<file path="src/rtl/sync_fifo_pkg.sv">
// Shared defaults and elaboration-time parameter helpers for sync_fifo.
// No logic, so no latency or backpressure.
package sync_fifo_pkg;

    localparam int DEF_DATA_WIDTH = 8;
    localparam int DEF_ADDR_WIDTH = 2;
    localparam int DEF_ALMOST_EMPTY_TH = 1;

    // One extra pointer bit tells a full FIFO from an empty one.
    function automatic int ptr_width(input int addr_width);
        return addr_width + 1;
    endfunction

    function automatic bit af_th_ok(input int th, input int addr_width);
        return (th >= 1) && (th <= (1 << addr_width));
    endfunction

    function automatic bit ae_th_ok(input int th, input int addr_width);
        return (th >= 0) && (th <= (1 << addr_width) - 1);
    endfunction

endpackage

</file>
<file path="src/rtl/fifo_mem_dp.sv">
// Simple dual-port RAM, synchronous write and asynchronous read.
// Write lands on the edge; read is combinational. No backpressure.
module fifo_mem_dp #(
    parameter int DATA_WIDTH = 8,
    parameter int ADDR_WIDTH = 2
) (
    input  logic                  clk,
    input  logic                  we,
    input  logic [ADDR_WIDTH-1:0] waddr,
    input  logic [DATA_WIDTH-1:0] wdata,
    input  logic [ADDR_WIDTH-1:0] raddr,
    output logic [DATA_WIDTH-1:0] rdata
);

    localparam int DEPTH = 1 << ADDR_WIDTH;

    logic [DATA_WIDTH-1:0] mem [DEPTH];

    always_ff @(posedge clk) begin
        if (we) begin
            mem[waddr] <= wdata;
        end
    end

    assign rdata = mem[raddr];

endmodule

</file>
<file path="src/rtl/sync_fifo.sv">
// Single-clock FIFO with count, almost flags, sticky errors and optional FWFT; 1-cycle read latency.
// Writes to a full FIFO and reads from an empty one are dropped and flagged in the sticky error bits.
module sync_fifo
    import sync_fifo_pkg::*;
#(
    parameter int DATA_WIDTH      = DEF_DATA_WIDTH,
    parameter int ADDR_WIDTH      = DEF_ADDR_WIDTH,
    parameter int ALMOST_FULL_TH  = (1 << ADDR_WIDTH) - 1,
    parameter int ALMOST_EMPTY_TH = DEF_ALMOST_EMPTY_TH,
    parameter bit FWFT            = 1'b0
) (
    input  logic                  clk,
    input  logic                  Sync_Reset,
    input  logic                  Wr_enable,
    input  logic [DATA_WIDTH-1:0] data_in,
    input  logic                  Read_enable,
    output logic [DATA_WIDTH-1:0] data_out,
    output logic                  data_valid,
    output logic                  full_flg_out,
    output logic                  empty_flg_out,
    output logic                  almost_full,
    output logic                  almost_empty,
    output logic [ADDR_WIDTH:0]   count,
    output logic                  overflow,
    output logic                  underflow
);

    localparam int PW = ptr_width(ADDR_WIDTH);
    localparam logic [PW-1:0] AF_TH = PW'(ALMOST_FULL_TH);
    localparam logic [PW-1:0] AE_TH = PW'(ALMOST_EMPTY_TH);

    if (!af_th_ok(ALMOST_FULL_TH, ADDR_WIDTH)) begin : g_af_th_bad
        $error("sync_fifo: ALMOST_FULL_TH out of range 1..DEPTH");
    end
    if (!ae_th_ok(ALMOST_EMPTY_TH, ADDR_WIDTH)) begin : g_ae_th_bad
        $error("sync_fifo: ALMOST_EMPTY_TH out of range 0..DEPTH-1");
    end

    logic [PW-1:0]         wr_ptr;
    logic [PW-1:0]         rd_ptr;
    logic                  wr_acc;
    logic                  rd_acc;
    logic [DATA_WIDTH-1:0] rd_data;

    assign full_flg_out  = (wr_ptr[ADDR_WIDTH] != rd_ptr[ADDR_WIDTH]) &&
                           (wr_ptr[ADDR_WIDTH-1:0] == rd_ptr[ADDR_WIDTH-1:0]);
    assign empty_flg_out = (wr_ptr == rd_ptr);
    assign almost_full   = (count >= AF_TH);
    assign almost_empty  = (count <= AE_TH);

    assign wr_acc = Wr_enable   && !full_flg_out  && !Sync_Reset;
    assign rd_acc = Read_enable && !empty_flg_out && !Sync_Reset;

    always_ff @(posedge clk) begin
        if (Sync_Reset) begin
            wr_ptr    <= '0;
            rd_ptr    <= '0;
            count     <= '0;
            overflow  <= 1'b0;
            underflow <= 1'b0;
        end else begin
            if (wr_acc) begin
                wr_ptr <= wr_ptr + PW'(1);
            end
            if (rd_acc) begin
                rd_ptr <= rd_ptr + PW'(1);
            end
            case ({wr_acc, rd_acc})
                2'b10:   count <= count + PW'(1);
                2'b01:   count <= count - PW'(1);
                default: count <= count;
            endcase
            if (Wr_enable && full_flg_out) begin
                overflow <= 1'b1;
            end
            if (Read_enable && empty_flg_out) begin
                underflow <= 1'b1;
            end
        end
    end

    fifo_mem_dp #(
        .DATA_WIDTH (DATA_WIDTH),
        .ADDR_WIDTH (ADDR_WIDTH)
    ) u_mem (
        .clk   (clk),
        .we    (wr_acc),
        .waddr (wr_ptr[ADDR_WIDTH-1:0]),
        .wdata (data_in),
        .raddr (rd_ptr[ADDR_WIDTH-1:0]),
        .rdata (rd_data)
    );

    if (FWFT) begin : g_fwft
        // Head word is shown straight from the RAM; blanked when there is nothing to show.
        assign data_out   = empty_flg_out ? '0 : rd_data;
        assign data_valid = !empty_flg_out;
    end else begin : g_std
        logic [DATA_WIDTH-1:0] dout_q;
        logic                  dvld_q;

        always_ff @(posedge clk) begin
            if (Sync_Reset) begin
                dout_q <= '0;
                dvld_q <= 1'b0;
            end else begin
                dvld_q <= rd_acc;
                if (rd_acc) begin
                    dout_q <= rd_data;
                end
            end
        end

        assign data_out   = dout_q;
        assign data_valid = dvld_q;
    end

endmodule

</file>
<file path="config.mk">
export PLATFORM = asap7
export DESIGN_NAME = sync_fifo
export DESIGN_NICKNAME = d
export VERILOG_FILES = /design/src/rtl/sync_fifo_pkg.sv /design/src/rtl/fifo_mem_dp.sv /design/src/rtl/sync_fifo.sv
export SDC_FILE = /design/constraint.sdc
export NUM_CORES = 1
export LEC_CHECK = 0
export ABC_AREA = 1
export BUFFER_PORTS_ARGS = -buffer_cell BUFx2_ASAP7_75t_R
export CORE_UTILIZATION = 35
export CORNER = BC
export CTS_BUF_LIST = BUFx8_ASAP7_75t_R
export DETAILED_ROUTE_END_ITERATION = 10
export SLEW_MARGIN = 20
export SYNTH_ARGS = -nofsm -noshare
export SYNTH_HDL_FRONTEND = slang
export SYNTH_SLANG_ARGS = --single-unit
</file>
<file path="constraint.sdc">
# times in ps, capacitances in fF
create_clock -name clk -period 222 [get_ports clk]
set_clock_uncertainty 5 [all_clocks]
set_input_delay 22.2 -clock clk [delete_from_list [all_inputs] [get_ports clk]]
set_output_delay 22.2 -clock clk [all_outputs]
set_load 10 [all_outputs]
</file>
==> out/metrics.yaml <==
global_route:
  grt_util_m3: 0.09231
  m2_usage: 0.1125
  use_m4: 0.01648
  grt_pass1_vias: 2086
  grt_usage: 0.04893
  grt_busiest_layer: "M2"
  grt_pass1_wl_um: 936
  grt_max_degree: 19
  overflow: 0
detailed_routing:
  drt-total-wl_um: 580
  viasPerCell: 5.652
  dr.pass1.iters: 3
  drc: 0
  wl_per_cell_um: 1.461
  antenna_left: 0
  initialDrtViolationCount: 13
  vias: 2244
min_path:
  whs_path_depth: 3
  min_from: "Sync_Reset"
  hold_end: "count[2]"
  min_path_type: "input port to register"
floorplanning:
  num_io_pins: 30
  die_area_um2: 150.7
  fp-row-count: 37
  core-area_um2: 102.0
  die_w_um: 12.28
  start_util: 0.3625
  die_h_um: 12.28
place:
  dp.final_hpwl_um: 442.1
  place_area_um2: 40.59
  gp_congestion: 0.5290
  numPortBuffers: 29
sta:
  rsz0062_at_grt: "false"
  setup_tns_ps: 0
  worst_slew_pin_slew_ps: 86.97
  min_period_over_period: 0.9622
  hold_viol: 0
  relSlewSlack: 0.7282
  setup_viol: 0
  post-route-min-period_ps: 213.6
  fmax_mhz: 4681
  drv_slew: 0
critical_path:
  path_cells: "BUFx6f, XNOR2x2, NAND2x1, BUFx3, NOR2x1, BUFx3"
  arrival_ps: 186
  crit_path_max_incr_delay_ps: 44
  path_class: "register to primary output"
  cp_num_buf_inv: 3
  r2r_start: "wr_ptr[1]"
  cpMostUsedCell: "BUFx3"
  r2r_cells: 8
  crit_family: "buffers and inverters"
  path_max_fanout: 12
  r2r_slack_ps: 16
  worstPathRequired_ps: 195
  start_kind: "register"
  r2r_end: "u_mem.mem[1][6]"
  slowest_stage: "DFFHQNx1"
  cp-end-kind: "primary output"
cts:
  numClockSinks: 52
  cts_tree: "done"
  cts_made_buffers: 5
  clk_latency_ps: 37
  cts_root_buf: "BUFx8"
  clock_path_buffers: 2
  cts.clk_slew.worst_paths_ps: 14
  h-tree-depth: 2
pwr:
  swShare: 0.3086
  leakagePower_nw: 26.40
  p_comb_frac: 0.243
  pwr-share-seq: 0.523
  intPower_w: 0.0006709
  p_sw_w: 0.0002995
  p_clk_frac: 0.234
  p_per_area_mw_per_mm2: 22870
  vdd_drop_max_uv: 5739
synth:
  syn_nets: 291
  syn_area_um2: 36.96
  syn_area_per_cell_um2: 0.1325
  synth_top_area_cell: "DFFHQNx1"
  postSynth.asyncResetShare: 0
  ys_ff_latch: 52
  synth_ff_type: "DFFHQNx1"
  yosys-top-cells-area: "DFFHQNx1 41%, NAND2x1 12%, OAI21x1 8.8%, AO21x1 6.2%, INVx1 4.7%"
  ys_seq_area_frac: 0.4103
  synth_cell_types: 26
  synth_top_area_frac: 0.4103
  ys.warnings.count: 1
  syn-instance-count: 279
layout:
  seq_area_um2: 15.16
  final_common_cell: "DFFHQNx1"
  area_growth_pct: 14.79
  drive_gt1_frac: 0.2632
  final_cell_area_um2: 42.43
  fin_nets: 334
  final_cell_mix: "52 x DFFHQNx1, 51 x NAND2x1, 41 x INVx1"
  multi_input_area_um2: 18.30
  fillers: 569
  antenna_cells: 0
outcome:
  status: "completed"
flow_run:
  cap_violations: 0
through the flow:
stage / setup WS, ps / cells / hold WS (ps) / utilization / power [W]
detailed placement: 15.05 / 380 / 29.90 / 0.3981 / 0.0007526
finish: 8.390 / 397 / 0.9008 / 0.4161 / 0.0009704
global route: 0.1112 / 397 / 1.098 / 0.4161 / 0.0009984
CTS: 0.8921 / 396 / 0.5201 / 0.4144 / 0.0009751
global placement: 16.30 / 380 / 29.76 / 0.3981 / 0.0007501
floorplan: 9.582 / 279 / 20.16 / - / 0.0007164
how the worst max path moves through the flow:
| stage | to | from | depth (start not counted) | slack, ps |
|---|---|---|---|---|
| final | full_flg_out | rd_ptr[0] | 6 | 8 |
| after global routing | empty_flg_out | rd_ptr[0] | 6 | 0.1 |
| after CTS | empty_flg_out | rd_ptr[0] | 6 | 0.9 |
| after detailed placement | u_mem.mem[1][5] | rd_ptr[2] | 7 | 15 |
| after global placement | data_out[3] | rd_ptr[0] | 7 | 16 |
| after floorplan | u_mem.mem[0][6] | wr_ptr[0] | 9 | 10 |
Yosys cell counts (5+ instances only):
cell,number
DFFHQNx1,52
NAND2x1,51
INVx1,40
OAI21x1,28
AO21x1,26
NOR2x1,17
AOI22x1,8
OA211x2,8
AOI21x1,7
XOR2x2,5
what timing repair did:
item	in CTS	in global routing
gates resized for setup	1	4
hold buffers	8	0
setup endpoints to repair	2	2
endpoints found under the hold margin	32	0
setup buffers	0	1
cloned	0	0
worst min-delay path, delay by kind of cell:
family | cells | cell delay, ps
compound gates | 1 | 6
buf+inv | 2 | 26
power by group through the flow:
| stage | clock network (W) | registers [W] | logic, W |
|---|---|---|---|
| after floorplan | 0 | 0.000516 | 0.000200 |
| after global placement | 0 | 0.000520 | 0.000230 |
| after detailed placement | 0 | 0.000521 | 0.000232 |
| after CTS | 0.000231 | 0.000509 | 0.000236 |
| after global routing | 0.000240 | 0.000511 | 0.000247 |
| final | 0.000227 | 0.000508 | 0.000236 |
metal layers:
metal / routed length, um / vias up
M1: - / 973
M2: 255 / 1185
M3: 265 / 65
M4: 38 / 21
M5: 21 / 0
M6: 0 / 0
M7: 0 / -
flip-flops by register name, summed over array words and instances (netlist names):
register    count
count           3
data_out        8
data_valid      1
overflow        1
rd_ptr          3
u_mem.mem      32
underflow       1
wr_ptr          3
cells by family after synthesis:
kind of cell              after synthesis  share of synthesized area
buffers and inverters                  54                    0.09467
AOI/OAI and AO/OA                      81                     0.2434
DFF                                    52                     0.4103
xor gates and xnor gates                9                    0.03945
and+or+nand+nor                        83                     0.2122
layout make-up:
class / instances / area share
clock inverter: 3 / 0.004124
sequential: 52 / 0.3574
tap: 74 / 0.05086
clock buffer: 5 / 0.02062
multi-input combinational: 173 / 0.4313
timing repair buffer: 49 / 0.09244
inverter: 41 / 0.04330
Note: power is estimated with default switching activity, not from simulation.
